## src/rtl/if_inst_buffer_pkg.sv

```systemverilog
// Shared constants and helpers for the fetch-side instruction buffer.
// The fetch width, exception code width and NOP encoding live here.
package if_inst_buffer_pkg;

    localparam int          IBUF_FETCH_W = 2;
    localparam int          IBUF_ECODE_W = 7;
    localparam logic [31:0] INST_NOP     = 32'h0340_0000;  // andi r0,r0,0

    function automatic logic [1:0] popcnt2(input logic [IBUF_FETCH_W-1:0] m);
        return (m == 2'b11) ? 2'd2 : {1'b0, |m};
    endfunction

endpackage

```

## src/rtl/if_ibuf_mem.sv

```systemverilog
// Instruction buffer storage: two write ports at consecutive wrap-aware
// addresses and one asynchronous read port at the head.
module if_ibuf_mem #(
    parameter int DEPTH = 8,
    parameter int W     = 71
) (
    input  logic                     clk,
    input  logic                     rst,
    input  logic                     i_we0,
    input  logic                     i_we1,
    input  logic [$clog2(DEPTH)-1:0] i_waddr,
    input  logic [W-1:0]             i_wdata0,
    input  logic [W-1:0]             i_wdata1,
    input  logic [$clog2(DEPTH)-1:0] i_raddr,
    output logic [W-1:0]             o_rdata
);
    localparam int AW = $clog2(DEPTH);

    logic [W-1:0]  r_mem [DEPTH];
    logic [AW-1:0] w_waddr1;

    // Second slot lands at the next address; AW-bit add wraps naturally.
    assign w_waddr1 = i_waddr + AW'(1);

    always_ff @(posedge clk) begin
        if (rst) begin
            for (int i = 0; i < DEPTH; i++) r_mem[i] <= '0;
        end else begin
            if (i_we0) r_mem[i_waddr]  <= i_wdata0;
            if (i_we1) r_mem[w_waddr1] <= i_wdata1;
        end
    end

    assign o_rdata = r_mem[i_raddr];

endmodule

```

## src/rtl/if_inst_buffer.sv

```systemverilog
// Fetch-side instruction queue: accepts up to two instructions per cycle,
// compacts partial packets and issues one {pc, inst, excp} per cycle.
module if_inst_buffer
    import if_inst_buffer_pkg::*;
#(
    parameter int DEPTH   = 8,
    parameter int ECODE_W = IBUF_ECODE_W
) (
    input  logic                    clk,
    input  logic                    rst,
    input  logic                    flush,
    input  logic                    in_valid,
    output logic                    in_ready,
    input  logic [31:0]             in_pc,
    input  logic [31:0]             in_inst0,
    input  logic [31:0]             in_inst1,
    input  logic [IBUF_FETCH_W-1:0] in_mask,
    input  logic [ECODE_W-1:0]      in_excp,
    output logic                    out_valid,
    input  logic                    out_ready,
    output logic [31:0]             out_pc,
    output logic [31:0]             out_inst,
    output logic [ECODE_W-1:0]      out_excp
);
    localparam int PTR_W = $clog2(DEPTH);
    localparam int CNT_W = PTR_W + 1;
    localparam int ENT_W = 64 + ECODE_W;
    localparam logic [CNT_W-1:0] DEPTH_C = CNT_W'(DEPTH);

    logic [PTR_W-1:0] r_head, r_tail;
    logic [CNT_W-1:0] r_count;
    logic [ENT_W-1:0] r_last;

    logic             w_push, w_pop, w_excp, w_we0, w_we1;
    logic [31:0]      w_pc1, w_inst0, w_inst1;
    logic [ENT_W-1:0] w_ent0, w_ent1, w_head_ent, w_out_ent;
    logic [CNT_W-1:0] w_push_n, w_pop_n;

    assign in_ready  = (DEPTH_C - r_count) >= CNT_W'(2);
    assign out_valid = (r_count != '0);

    assign w_push = in_valid & in_ready & ~flush;
    assign w_pop  = out_valid & out_ready & ~flush;

    // Faulting fetches carry a NOP so the decoder sees no bogus opcode.
    assign w_excp  = (in_excp != '0);
    assign w_inst0 = w_excp ? INST_NOP : in_inst0;
    assign w_inst1 = w_excp ? INST_NOP : in_inst1;
    assign w_pc1   = in_pc + 32'd4;

    // Compaction: the first valid slot always goes to the tail entry.
    assign w_ent0 = in_mask[0] ? {in_pc, w_inst0, in_excp} : {w_pc1, w_inst1, in_excp};
    assign w_ent1 = {w_pc1, w_inst1, in_excp};
    assign w_we0  = w_push & (|in_mask);
    assign w_we1  = w_push & (&in_mask);

    assign w_push_n = w_push ? CNT_W'(popcnt2(in_mask)) : '0;
    assign w_pop_n  = CNT_W'(w_pop);

    if_ibuf_mem #(
        .DEPTH (DEPTH),
        .W     (ENT_W)
    ) u_mem (
        .clk      (clk),
        .rst      (rst),
        .i_we0    (w_we0),
        .i_we1    (w_we1),
        .i_waddr  (r_tail),
        .i_wdata0 (w_ent0),
        .i_wdata1 (w_ent1),
        .i_raddr  (r_head),
        .o_rdata  (w_head_ent)
    );

    always_ff @(posedge clk) begin
        if (rst) begin
            r_head  <= '0;
            r_tail  <= '0;
            r_count <= '0;
        end else if (flush) begin
            r_head  <= r_tail;
            r_count <= '0;
        end else begin
            r_head  <= r_head + PTR_W'(w_pop_n);
            r_tail  <= r_tail + PTR_W'(w_push_n);
            r_count <= r_count + w_push_n - w_pop_n;
        end
    end

    // While empty the outputs keep showing the last head entry presented.
    always_ff @(posedge clk) begin
        if (rst)            r_last <= '0;
        else if (out_valid) r_last <= w_head_ent;
    end

    assign w_out_ent = out_valid ? w_head_ent : r_last;
    assign out_pc    = w_out_ent[ENT_W-1 -: 32];
    assign out_inst  = w_out_ent[ECODE_W +: 32];
    assign out_excp  = w_out_ent[ECODE_W-1:0];

endmodule

```

## config.mk

```make
export PLATFORM = asap7
export DESIGN_NAME = if_inst_buffer
export DESIGN_NICKNAME = d
export VERILOG_FILES = /design/src/rtl/if_inst_buffer_pkg.sv /design/src/rtl/if_ibuf_mem.sv /design/src/rtl/if_inst_buffer.sv
export SDC_FILE = /design/constraint.sdc
export NUM_CORES = 1
export LEC_CHECK = 0
export ABC_AREA = 0
export BUFFER_PORTS_ARGS = -buffer_cell BUFx2_ASAP7_75t_R
export CAP_MARGIN = 20
export CELL_PAD_IN_SITES_DETAIL_PLACEMENT = 1
export CELL_PAD_IN_SITES_GLOBAL_PLACEMENT = 1
export CORE_ASPECT_RATIO = 0.5
export CORE_MARGIN = 1.2
export CORE_UTILIZATION = 50
export CORNER = TC
export CTS_CLUSTER_SIZE = 14
export DETAILED_ROUTE_END_ITERATION = 6
export PLACE_DENSITY = 0.9
export SLEW_MARGIN = 20
export SYNTH_ARGS = -nofsm -noshare
export SYNTH_HDL_FRONTEND = slang
export SYNTH_HIERARCHICAL = 1
export SYNTH_MINIMUM_KEEP_SIZE = 0
export SYNTH_SLANG_ARGS = --single-unit
```

## constraint.sdc

```tcl
# times in ps, capacitances in fF
create_clock -name clk -period 540 [get_ports clk]
set_clock_uncertainty 20 [all_clocks]
set_input_delay 27 -clock clk [delete_from_list [all_inputs] [get_ports clk]]
set_output_delay 27 -clock clk [all_outputs]
set_load 1 [all_outputs]
```

# Word-level counts from Yosys, hierarchy flattened
# Memory sizes are Yosys's and may differ from the RTL's. A register that Yosys moved wholly into a read port is not among the register bits.
# Cells that the tools add are included.
word_totals:
  input_bits: 110
  output_inout_bits: 73
  elab_cells: 50
  mem_count: 1
  reg_bits: 81
  ram_bits: 568
  romBits: 0
  latch_bits: 0
memory_table:
  columns: ["name", "words", "word_bits", "read_ports", "rd_ports_with_merged_regs", "write_ports", "line", "text"]
  rows:
  - ["u_mem.r_mem", 8, 71, 1, 1, 8, "if_ibuf_mem.sv:19", "logic [W-1:0] r_mem [DEPTH];"]
op_classes:
  div: 0
  reduce_logical: 7
  eq_ne: 1
  n_bitwise: 7
  order_cmp: 1
  add_sub_neg: 7
  multipliers: 0
  mux: 22
  shift: 0
op_table:
  columns: ["op", "count"]
  rows:
  - ["two-way mux 71 bit", 4]
  - ["OR reduction 71 bit", 2]
  - ["two-way mux 32 bit", 2]
  - ["adder 32 x 3 -> 32 bit, second input constant", 1]
  - ["two-way mux 3 bit", 4]
  - ["two-way mux 1 bit", 10]
  - ["nonzero test 7 bit", 1]
  - ["bitwise AND 1 bit", 6]
  - ["adder 4 x 2 -> 4 bit", 1]
  - ["greater-or-equal comparator 4 x 2 -> 1 bit, second input constant", 1]
  - ["two-way mux 2 bit", 2]
  - ["nonzero test 4 bit", 1]
  - ["OR reduction 2 bit", 2]
  - ["subtractor 4 x 1 -> 4 bit", 1]
  - ["subtractor 4 bit, first input constant", 1]
  - ["adder 3 x 1 -> 3 bit", 1]
  - ["adder 3 x 1 -> 3 bit, second input constant", 1]
  - ["adder 3 x 2 -> 3 bit", 1]
  - ["== test 2 bit, second input constant", 1]
  - ["AND reduction 2 bit", 1]
  - ["NOT 1 bit", 1]

# Depth between registers and ports, before layout
# Gate-level depths: netlist of the first run.
depth:
  ltp_word: 10
  mapped_depth: 11
  depth_no_buf: 10

# By module
# Netlist of the first run, hierarchy kept.
modules_own_cells:
  columns: ["mod", "cells_each", "instances", "seq_area_each_um2", "area_each_um2"]
  rows:
  - ["if_ibuf_mem", 2813, 1, 165.629, 397.334]
  - ["if_inst_buffer", 689, 1, 23.620, 81.400]

# Least setup slack after synthesis of the first run
# Ideal clock, no wire load.
synth_timing:
  kind: "input to register"
  start: "input port in_pc[2]"
  end: "memory u_mem.r_mem[1][70]"
  cell_stages: 10
  n_path_buf: 2
  required_time_ps: 499.9
  setup_time_ps: 20.1
  setup_slack_ps: 114.0
  arrival_time_ps: 385.9
  cell_sequence: "BUFx6f AND4x2 AND3x4 AND4x2 AND4x2 AND4x1 BUFx6f AND5x2 XOR2x1 AO222x2"
synth_rtl:
  columns: ["element", "line", "text"]
  rows:
  - ["start, declared", "if_inst_buffer.sv:14", "input logic [31:0] in_pc,"]
  - ["end, declared", "if_ibuf_mem.sv:19", null]

==> results of run 1 <==
area by class of cell:
class,instances,share of cell area [%]
multi-input combinational,1913,45.6
clock buffer,53,4.42
timing repair buffer,376,6.52
sequential,649,37.0
inverter,599,5.19
clock inverter,1,0.0684
tap,201,1.15
final timing paths:
check	start	endpoint	slack (ps)	cells past startpoint
worst max-delay path	r_head[0]$_SDFF_PP0_	out_pc[23]	-2	8
worst min-delay path	out_ready	r_head[0]$_SDFF_PP0_	3	5
worst min register to register	u_mem/r_mem[3][17]$_DFFE_PP_	u_mem/r_mem[3][17]$_DFFE_PP_	51	2
worst max register to register	r_count[2]$_SDFF_PP0_	u_mem/r_mem[0][28]$_DFFE_PP_	24	7
through the flow:
stage                     instance area, sq um  setup WS [ps]  setup TNS (ps)
after global routing                       511          -1.34           -1.34
after floorplan                            479            114               0
after CTS                                  509           9.54               0
after detailed placement                   477           54.0               0
after global placement                     477           60.8               0
final                                      511          -1.78           -1.78
cells by family after synthesis:
family | count (synthesis) | synth area share, %
AOI/OAI and AO/OA | 1122 | 32.5
xor gates and xnor gates | 60 | 2.01
adders and majority gates | 2 | 0.0853
buffers and inverters | 940 | 11.7
DFF | 649 | 39.5
and+or+nand+nor | 729 | 14.1
critical path: cells and delay by family (launching register included):
kind,cells,cell delay [ps]
compound gates,3,119
flops,1,70
simple gates,1,31
buf+inv,4,114
cell usage in the layout (no fill, tap or decap), drive strengths merged:
cell and count:
DFFHQN 649, INV 599, AO222 568, BUF 429, AO21 247, NAND2 239, OA211 216, AND2 170
NOR2 153, OR3 83, OA21 82, XOR2 36, AND3 35, XNOR2 24, AND4 20, AND5 11
NOR3 8, OR2 6, AOI21 3, OR4 2, OAI21 2, NAND3 2, FA 2, OAI22 1
AO211 1, AO32 1, AO221 1, CKINVDC 1
cell usage after synthesis, types with 2 or more instances:
cell / instances / area (sq um)
AND5x2: 7 / 2.04
DFFHQNx1: 649 / 189
AND3x1: 33 / 2.89
AOI21x1: 3 / 0.350
AND4x2: 4 / 0.467
OAI21x1: 2 / 0.233
OR3x1: 83 / 7.26
BUFx3: 10 / 0.875
AND5x1: 4 / 0.467
BUFx2: 269 / 19.6
XNOR2x2: 24 / 3.85
BUFx6f: 60 / 8.75
BUFx12f: 2 / 0.525
FAx1: 2 / 0.408
AO21x1: 247 / 21.6
AND2x2: 170 / 14.9
XOR2x2: 35 / 5.61
OR2x2: 6 / 0.525
NOR3x2: 8 / 2.33
AO222x2: 568 / 99.4
NOR2x1: 153 / 13.4
OA211x2: 216 / 25.2
INVx1: 598 / 26.2
NAND2x1: 239 / 20.9
AND4x1: 16 / 1.63
NAND3x1: 2 / 0.321
OR4x1: 2 / 0.204
OA21x2: 82 / 8.37
layer usage:
metal	vias to the layer above	share of wire, %	track usage [%]
M1	13000	-	-
M2	20300	32	33.8
M3	3989	48	29.4
M4	463	18	3.73
M5	14	3.0	2.37
M6	0	0.093	0
M7	-	0	0
state kept, by name, indices dropped and copies added, names as in the netlist:
register     flops
u_mem/r_mem    568
r_head           3
r_tail           3
r_count          4
r_last          71
power breakdown:
part | switching (mW) | total, mW | internal, mW
combinational | 0.162 | 0.273 | 0.110
sequential | 0.00634 | 1.46 | 1.45
clock | 0.534 | 1.48 | 0.951
total | 0.703 | 3.22 | 2.51
timing repair:
item / 4_1_cts / 5_1_grt
hold buffers: 120 / 0
hold endpoints to repair: 551 / 0
setup buffers: 0 / 1
endpoints found under the setup margin: 0 / 13
gates resized for setup: 0 / 1
==> tab_implementation.tex, run 1 <==
\begin{tabular}{lr}
\hline
Metric & Value \\
\hline
\multicolumn{2}{l}{\textbf{Setup path}} \\
\quad CP max stage cell & DFFHQNx2 \\
\quad Cell chain of the critical path & INVx4, BUFx10, BUFx24, OA211x2, OR3x1, OA21x2, AO21x1, BUFx2 \\
\quad Data required, critical path & 493 ps \\
\quad Critical Setup Path Class & reg -> out \\
\quad Worst EP arrival & 495 ps \\
\quad Worst stage delay on the critical path & 70 ps \\
\quad Type of destination of the critical path & primary output \\
\quad Highest fanout seen on the critical path & 75 \\
\quad Crit path launch type & flip-flop \\
\multicolumn{2}{l}{\textbf{GRT}} \\
\quad Vias in the first global route & 33,900 \\
\quad First-pass GRT wire length & 20,200 um \\
\quad Overall global routing resource usage & 14.3\% \\
\quad Pin count of the biggest net entering global routing & 130 \\
\quad Global route overflow & 0 \\
\multicolumn{2}{l}{\textbf{Placed design}} \\
\quad Dpl hpwl & 7630 um \\
\quad Gpl congestion & 0.569 \\
\quad Quantity of I/O buffers inserted on ports & 182 \\
\quad Placed insts & 3,611 \\
\multicolumn{2}{l}{\textbf{Hold path}} \\
\quad Type of the most critical hold path & in -> reg \\
\multicolumn{2}{l}{\textbf{Clock tree}} \\
\quad Maximum number of buffers from clock root to sink & 3 \\
\quad Clock slew seen by the registers of the worst setup and hold paths & 14 ps \\
\quad Clock tree from TritonCTS & built \\
\quad TritonCTS buffer count & 52 \\
\quad Deepest level of the CTS H-tree & 2 \\
\quad Clock Latency Late Sink & 89 ps \\
\quad CTS sink cnt & 649 \\
\quad Root Buffer & BUFx16f \\
\multicolumn{2}{l}{\textbf{Die}} \\
\quad DIE HEIGHT & 24.3 um \\
\quad Area enclosed by the die boundary & 1120 sq um \\
\quad Starting density of the core & 50.7\% \\
\quad I/O pin count & 183 \\
\quad Standard cell core area & 944 sq um \\
\quad Number of core rows & 80 \\
\quad Horizontal die dimension & 46.2 um \\
\multicolumn{2}{l}{\textbf{Detailed routing}} \\
\quad DRC violation count after routing & 0 \\
\quad Total vias in the final route & 37,800 \\
\quad Post-detailed-route via-to-cell ratio & 9.96 \\
\quad Number of nets with antenna violations after detailed routing & 0 \\
\quad M3 WL & 6660 um \\
\quad Total wire length after detailed routing & 14,000 um \\
\quad WL per Instance & 3.68 um \\
\quad Total routed wire length on the M2 layer & 4410 um \\
\quad Count of TritonRoute iterations in the first routing pass & 5 \\
\quad Number of DRC violations after detailed-routing iteration 0 & 1,588 \\
\quad M4 routed wirelength & 2450 um \\
\multicolumn{2}{l}{\textbf{Logic synthesis}} \\
\quad Flops \& latches, synth & 649 \\
\quad Async set or reset register ratio after synthesis & 0\% \\
\quad Post-synthesis instance area & 479 sq um \\
\quad Synthesized Nets & 3,614 \\
\quad Ys flop type & DFFHQNx1 \\
\quad Sequential fraction of the synthesis area & 39.5\% \\
\quad Average size of a mapped cell & 0.137 sq um \\
\quad Synthesized instance count & 3,502 \\
\quad Synth unique cells & 36 \\
\quad Number of warnings printed during yosys synthesis & 33 \\
\multicolumn{2}{l}{\textbf{Timing}} \\
\quad Final Hold Violating Endpoints & 0 \\
\quad Actual slew at the worst max-slew pin & 240 ps \\
\quad Crit path time final & 542 ps \\
\quad Worst hold slack after final layout & 2.78 ps \\
\quad Achievable clock frequency & 1850 MHz \\
\quad Count of final setup violators & 1 \\
\quad Number of slew-limit violations in the final report & 0 \\
\quad Max-Slew Margin vs Limit & 24.9\% \\
\quad Final cycle utilization of the critical path & 100\% \\
\quad Worst setup slack after layout & -1.78 ps \\
\multicolumn{2}{l}{\textbf{Final layout}} \\
\quad Fill cell count & 5,886 \\
\quad Net count reported at finish & 3,703 \\
\quad Share of cells above drive strength 1 & 43.6\% \\
\quad Area used by multi-input combinational logic & 233 sq um \\
\quad Finished Core Util & 54.2\% \\
\quad Storage element area & 189 sq um \\
\quad Number of diodes & 0 \\
\quad Non-Filler Instances & 3,792 \\
\quad Area growth from synthesis to layout & 6.81\% \\
\multicolumn{2}{l}{\textbf{Pwr}} \\
\quad Total design power & 3.22 mW \\
\quad Highest ir drop seen on vdd & 3440 uV \\
\quad Power Density & 6290 nW/um\^{}2 \\
\quad Leakage dissipation & 541 nW \\
\multicolumn{2}{l}{\textbf{Outcome}} \\
\quad Violations in the final reports & setup timing \\
\quad Status & finished with violations \\
\multicolumn{2}{l}{\textbf{Run}} \\
\quad Maxcap violations & 0 \\
\hline
\end{tabular}
(Power assumes the default switching activity.)
==> run 2: changes to the inputs <==
Settings changed: CAP_MARGIN 20 to not set.
Clock period 540 ps to 510 ps, I/O delays scaled along.
==> tab_implementation.tex, run 2 (synthesis gave the netlist of run 1 again) <==
\begin{tabular}{lr}
\hline
Metric & Value \\
\hline
\multicolumn{2}{l}{\textbf{Timing}} \\
\quad Summed negative setup slack over all endpoints & -1.80 ps \\
\quad Crit path time final & 512 ps \\
\quad Number of slew-limit violations in the final report & 0 \\
\quad Final Hold Violating Endpoints & 0 \\
\quad Actual slew at the worst max-slew pin & 264 ps \\
\quad Final cycle utilization of the critical path & 100\% \\
\quad Worst setup slack after layout & -1.67 ps \\
\quad Max-Slew Margin vs Limit & 17.5\% \\
\quad Count of final setup violators & 2 \\
\quad Achievable clock frequency & 1950 MHz \\
\multicolumn{2}{l}{\textbf{Pwr}} \\
\quad Total design power & 3.40 mW \\
\quad Power Density & 6650 nW/um\^{}2 \\
\quad Leakage dissipation & 542 nW \\
\quad Highest ir drop seen on vdd & 4030 uV \\
\multicolumn{2}{l}{\textbf{Final layout}} \\
\quad Number of diodes & 0 \\
\quad Leading cell type in the layout, fill and taps excluded & DFFHQNx1 \\
\quad Fill cell count & 5,883 \\
\quad Top Registers & u\_mem/r\_mem: 568 flops, r\_last: 71 flops, r\_count: 4 flops \\
\quad Area growth from synthesis to layout & 6.99\% \\
\quad Share of cells above drive strength 1 & 43.9\% \\
\quad Net count reported at finish & 3,726 \\
\quad Most used cells in the layout excluding fill and tap cells & 649 x DFFHQNx1, 589 x INVx1, 568 x AO222x2 \\
\quad Register bank with the most flops & u\_mem/r\_mem \\
\quad Flip-flop count of the largest register, all copies and words added & 568 \\
\quad Area used by multi-input combinational logic & 233 sq um \\
\quad Finished Core Util & 54.3\% \\
\quad Storage element area & 189 sq um \\
\multicolumn{2}{l}{\textbf{Detailed routing}} \\
\quad DRC violation count after routing & 0 \\
\quad Number of DRC violations after detailed-routing iteration 0 & 1,582 \\
\quad Count of TritonRoute iterations in the first routing pass & 5 \\
\quad WL per Instance & 3.70 um \\
\quad Total vias in the final route & 37,900 \\
\quad Number of nets with antenna violations after detailed routing & 0 \\
\quad Total wire length after detailed routing & 14,100 um \\
\quad Post-detailed-route via-to-cell ratio & 9.94 \\
\multicolumn{2}{l}{\textbf{Clock tree}} \\
\quad Deepest level of the CTS H-tree & 2 \\
\quad CTS sink cnt & 649 \\
\quad TritonCTS buffer count & 52 \\
\quad Clock Latency Late Sink & 89 ps \\
\quad Clock slew seen by the registers of the worst setup and hold paths & 13 ps \\
\quad Maximum number of buffers from clock root to sink & 3 \\
\quad Clock tree from TritonCTS & built \\
\quad Root Buffer & BUFx16f \\
\multicolumn{2}{l}{\textbf{Setup path}} \\
\quad Setup crit start & r\_head[0]\$\_SDFF\_PP0\_ \\
\quad Critical Setup Path Class & reg -> out \\
\quad Highest fanout seen on the critical path & 111 \\
\quad Type of destination of the critical path & primary output \\
\quad Worst EP arrival & 466 ps \\
\quad Start of the worst register-to-register path & r\_count[2]\$\_SDFF\_PP0\_ \\
\quad Crit path launch type & flip-flop \\
\quad Reg-to-reg setup timing slack & 13 ps \\
\quad Data required, critical path & 465 ps \\
\multicolumn{2}{l}{\textbf{Die}} \\
\quad Starting density of the core & 50.7\% \\
\quad I/O pin count & 183 \\
\quad Number of core rows & 80 \\
\quad Standard cell core area & 944 sq um \\
\quad DIE HEIGHT & 24.3 um \\
\quad Horizontal die dimension & 46.2 um \\
\quad Area enclosed by the die boundary & 1120 sq um \\
\multicolumn{2}{l}{\textbf{Hold path}} \\
\quad Type of the most critical hold path & in -> reg \\
\quad Worst Min Path Start & in\_pc[31] \\
\multicolumn{2}{l}{\textbf{Outcome}} \\
\quad Violations in the final reports & setup timing \\
\quad Status & finished with violations \\
\multicolumn{2}{l}{\textbf{Placed design}} \\
\quad Dpl hpwl & 7680 um \\
\quad Quantity of I/O buffers inserted on ports & 182 \\
\quad Gpl congestion & 0.565 \\
\multicolumn{2}{l}{\textbf{GRT}} \\
\quad Vias in the first global route & 34,500 \\
\quad Overall global routing resource usage & 14.4\% \\
\quad Pin count of the biggest net entering global routing & 182 \\
\quad First-pass GRT wire length & 20,300 um \\
\quad Global route overflow & 0 \\
\multicolumn{2}{l}{\textbf{Run}} \\
\quad Maxcap violations & 0 \\
\hline
\end{tabular}
[run 2: cell types whose count changed in the layout (fill, tap and decap cells not counted), sizes merged]
| cell | before | now |
|---|---|---|
| BUF | 429 | 452 |
[run 2: power breakdown]
part           total, mW  internal [mW]  switching, mW
clock network       1.57           1.01          0.564
logic              0.290          0.117          0.173
registers           1.54           1.54        0.00658
total               3.40           2.66          0.743
[run 2: final timing paths]
kind / to / depth (start not counted)
hold reg to reg: u_mem/r_mem[3][63]$_DFFE_PP_ / 2
setup / recovery: out_inst[20] / 7
hold / removal: u_mem/r_mem[1][70]$_DFFE_PP_ / 5
setup reg to reg: u_mem/r_mem[4][58]$_DFFE_PP_ / 9
[run 2: repair_timing]
item	CTS	global route
setup buffers	0	5
hold buffers	135	0
gates resized for setup	0	5
hold endpoints to repair	572	0
setup endpoints to repair	0	45
[run 2: layer usage]
metal | wire length, um | global-route usage, % | vias to the layer above
M2 | 4420 | 33.7 | 20300
M3 | 6750 | 29.4 | 4043
M4 | 2400 | 3.58 | 541
M7 | 0 | 0 | -
M6 | 10 | 0 | 0
M5 | 541 | 3.18 | 9
M1 | - | - | 13000
[run 2: worst max-delay path, cell delays in order (launching register included)]
cell and delay [ps]:
DFFHQNx1 67, INVx4 22, BUFx10 35, OA211x2 78, OR3x1 30, OA21x2 19, AO21x1 25, BUFx2 22
[run 2: cell type report]
| class | count | share of cell area (%) |
|---|---|---|
| clock buffer | 53 | 4.41 |
| inverter | 599 | 5.18 |
| multi-input combinational | 1913 | 45.6 |
| tap | 201 | 1.14 |
| sequential | 649 | 36.9 |
| clock inverter | 1 | 0.0683 |
| timing repair buffer | 399 | 6.67 |
[run 2: stage by stage]
stage               setup slack [ps]  cells  hold slack [ps]  cell area [sq um]
finish                         -1.67   3815             7.36                512
global route                   -10.1   3815             4.73                512
CTS                             9.51   3806            0.194                510
detailed placement              37.7   3617             48.5                477
global placement                44.3   3617             46.6                477
floorplan                       85.5   3502             14.5                479
==> run 3: changes to the inputs <==
Settings changed: ABC_CLOCK_PERIOD_IN_PS set to 510, BUFFER_PORTS_ARGS -buffer_cell BUFx2_ASAP7_75t_R to not set, CORE_UTILIZATION 50 to 52, DONT_BUFFER_PORTS set to 1, MAX_ROUTING_LAYER set to M5.
==> tab_implementation.tex, run 3 (synthesis gave the netlist of run 1 again) <==
\begin{tabular}{lr}
\hline
Metric & Value \\
\hline
\multicolumn{2}{l}{\textbf{Detailed routing}} \\
\quad M4 routed wirelength & 2880 um \\
\quad Total routed wire length on the M2 layer & 4730 um \\
\quad Total vias in the final route & 40,600 \\
\quad WL per Instance & 4.15 um \\
\quad Number of nets with antenna violations after detailed routing & 0 \\
\quad Number of DRC violations after detailed-routing iteration 0 & 1,784 \\
\quad DRC violation count after routing & 0 \\
\quad Total wire length after detailed routing & 16,200 um \\
\quad M3 WL & 7860 um \\
\quad Post-detailed-route via-to-cell ratio & 10.4 \\
\quad Count of TritonRoute iterations in the first routing pass & 6 \\
\multicolumn{2}{l}{\textbf{Clock tree}} \\
\quad TritonCTS buffer count & 52 \\
\quad CTS sink cnt & 649 \\
\quad Maximum number of buffers from clock root to sink & 3 \\
\quad Clock tree from TritonCTS & built \\
\quad Deepest level of the CTS H-tree & 2 \\
\quad Clock Latency Late Sink & 91 ps \\
\quad Root Buffer & BUFx16f \\
\quad Clock slew seen by the registers of the worst setup and hold paths & 15 ps \\
\multicolumn{2}{l}{\textbf{Timing}} \\
\quad Worst setup slack after layout & -6.18 ps \\
\quad RSZ-0062 raised after global routing & true \\
\quad Final Hold Violating Endpoints & 0 \\
\quad Number of slew-limit violations in the final report & 0 \\
\quad Worst hold slack after final layout & 6.83 ps \\
\quad Max-Slew Margin vs Limit & 26.5\% \\
\quad Count of final setup violators & 10 \\
\quad Crit path time final & 516 ps \\
\quad Achievable clock frequency & 1940 MHz \\
\quad Actual slew at the worst max-slew pin & 235 ps \\
\quad Final cycle utilization of the critical path & 101\% \\
\multicolumn{2}{l}{\textbf{GRT}} \\
\quad Overall global routing resource usage & 20.9\% \\
\quad First-pass GRT wire length & 21,800 um \\
\quad Global route overflow & 0 \\
\quad Vias in the first global route & 35,600 \\
\quad Pin count of the biggest net entering global routing & 145 \\
\multicolumn{2}{l}{\textbf{Final layout}} \\
\quad Net count reported at finish & 3,835 \\
\quad Number of diodes & 0 \\
\quad Top Registers & u\_mem/r\_mem: 568 flops, r\_last: 71 flops, r\_count: 4 flops \\
\quad Fill cell count & 5,730 \\
\quad Area growth from synthesis to layout & 9.06\% \\
\quad Most used cells in the layout excluding fill and tap cells & 646 x DFFHQNx1, 589 x INVx1, 568 x AO222x2 \\
\quad Share of cells above drive strength 1 & 45.6\% \\
\quad Leading cell type in the layout, fill and taps excluded & DFFHQNx1 \\
\quad Register bank with the most flops & u\_mem/r\_mem \\
\quad Final instance area & 522 sq um \\
\quad Area used by multi-input combinational logic & 234 sq um \\
\quad Flip-flop count of the largest register, all copies and words added & 568 \\
\quad Storage element area & 189 sq um \\
\multicolumn{2}{l}{\textbf{Setup path}} \\
\quad Worst reg2reg endpoint & u\_mem/r\_mem[1][10]\$\_DFFE\_PP\_ \\
\quad Start of the worst register-to-register path & r\_count[2]\$\_SDFF\_PP0\_ \\
\quad Type of destination of the critical path & primary output \\
\quad Worst EP arrival & 471 ps \\
\quad Setup crit start & r\_head[1]\$\_SDFF\_PP0\_ \\
\quad Highest fanout seen on the critical path & 54 \\
\quad Reg-to-reg setup timing slack & -5 ps \\
\quad Critical Setup Path Class & reg -> out \\
\quad Crit path launch type & flip-flop \\
\quad Data required, critical path & 465 ps \\
\quad Cell count of the worst reg-to-reg path & 9 \\
\multicolumn{2}{l}{\textbf{Hold path}} \\
\quad Worst Min Path Start & in\_pc[9] \\
\quad Hold Crit Depth & 4 \\
\quad End point of the worst hold path & u\_mem/r\_mem[5][50]\$\_DFFE\_PP\_ \\
\quad Type of the most critical hold path & in -> reg \\
\multicolumn{2}{l}{\textbf{Die}} \\
\quad DIE HEIGHT & 23.9 um \\
\quad Standard cell core area & 902 sq um \\
\quad Area enclosed by the die boundary & 1080 sq um \\
\quad Starting density of the core & 53.1\% \\
\quad I/O pin count & 183 \\
\quad Number of core rows & 78 \\
\quad Horizontal die dimension & 45.3 um \\
\multicolumn{2}{l}{\textbf{Placed design}} \\
\quad Gpl congestion & 0.626 \\
\quad Quantity of I/O buffers inserted on ports & 0 \\
\quad Dpl hpwl & 7620 um \\
\quad Placed instance area & 464 sq um \\
\multicolumn{2}{l}{\textbf{Run}} \\
\quad Maxcap violations & 0 \\
\multicolumn{2}{l}{\textbf{Outcome}} \\
\quad Violations in the final reports & setup timing \\
\quad Status & finished with violations \\
\multicolumn{2}{l}{\textbf{Pwr}} \\
\quad Power Density & 6580 nW/um\^{}2 \\
\quad Leakage dissipation & 560 nW \\
\quad Highest ir drop seen on vdd & 3430 uV \\
\hline
\end{tabular}
[run 3: cell types whose count changed in the layout (fill, tap and decap cells not counted), moves of 2 or more]
cell      change
DFFHQNx1      -3
BUFx2       +100
DFFHQNx2      +3
BUFx3         -5
BUFx12f       +2
BUFx4         -2
BUFx16f       +5
BUFx6f        +7
[run 3: worst max-delay path, stage by stage (launching register included)]
cell	delay, ps
DFFHQNx2	71
INVx5	31
BUFx5	50
OA211x2	89
OR3x1	31
OA21x2	22
AO21x1	30
[run 3: layout make-up]
cell class              count  share of cell area (%)
inverters                 599                    5.09
well taps                 196                    1.09
multi-input cells        1914                    44.7
clock inverters             1                  0.0670
clock buffers              53                    4.33
flip-flops and latches    649                    36.3
repair buffers            507                    8.43
[run 3: worst max path at each step]
stage / slack (ps) / cells past startpoint / to
floorplan: 85 / 10 / u_mem/r_mem[1][70]$_DFFE_PP_
global placement: 42 / 7 / u_mem/r_mem[1][20]$_DFFE_PP_
detailed placement: 39 / 7 / u_mem/r_mem[1][22]$_DFFE_PP_
CTS: 4 / 7 / out_pc[12]
global route: -4 / 8 / out_pc[17]
finish: -6 / 6 / out_inst[1]
[run 3: layer usage]
layer | share of wire, % | track usage (%)
M7 | 0 | -
M6 | 0 | -
M5 | 4.8 | 3.78
M4 | 18 | 4.83
M3 | 48 | 33.5
M2 | 29 | 35.9
[run 3: through the flow]
step | setup TNS [ps] | std cells | setup slack, ps | total power, mW | utilization [%]
floorplan | 0 | 3502 | 85.5 | 1.80 | -
global placement | 0 | 3426 | 42.1 | 1.81 | 51.4
detailed placement | 0 | 3426 | 38.7 | 1.81 | 51.4
CTS | 0 | 3897 | 3.70 | 3.39 | 57.3
global route | -20.2 | 3919 | -4.50 | 3.47 | 57.9
finish | -23.1 | 3919 | -6.18 | 3.44 | 57.9
[run 3: repair_timing]
item                                   4_1_cts  5_1_grt
setup endpoints to repair                    0      125
setup buffers                                0        9
hold buffers                               417        0
gates resized for setup                      0       21
endpoints found under the hold margin      578        0
[run 3: report_power, final]
| part | internal, mW | switching, mW | total, mW | leakage [nW] |
|---|---|---|---|---|
| combinational | 0.124 | 0.179 | 0.304 | 381 |
| sequential | 1.54 | 0.00716 | 1.54 | 142 |
| clock | 1.01 | 0.582 | 1.59 | 37.1 |
| total | 2.67 | 0.768 | 3.44 | 560 |
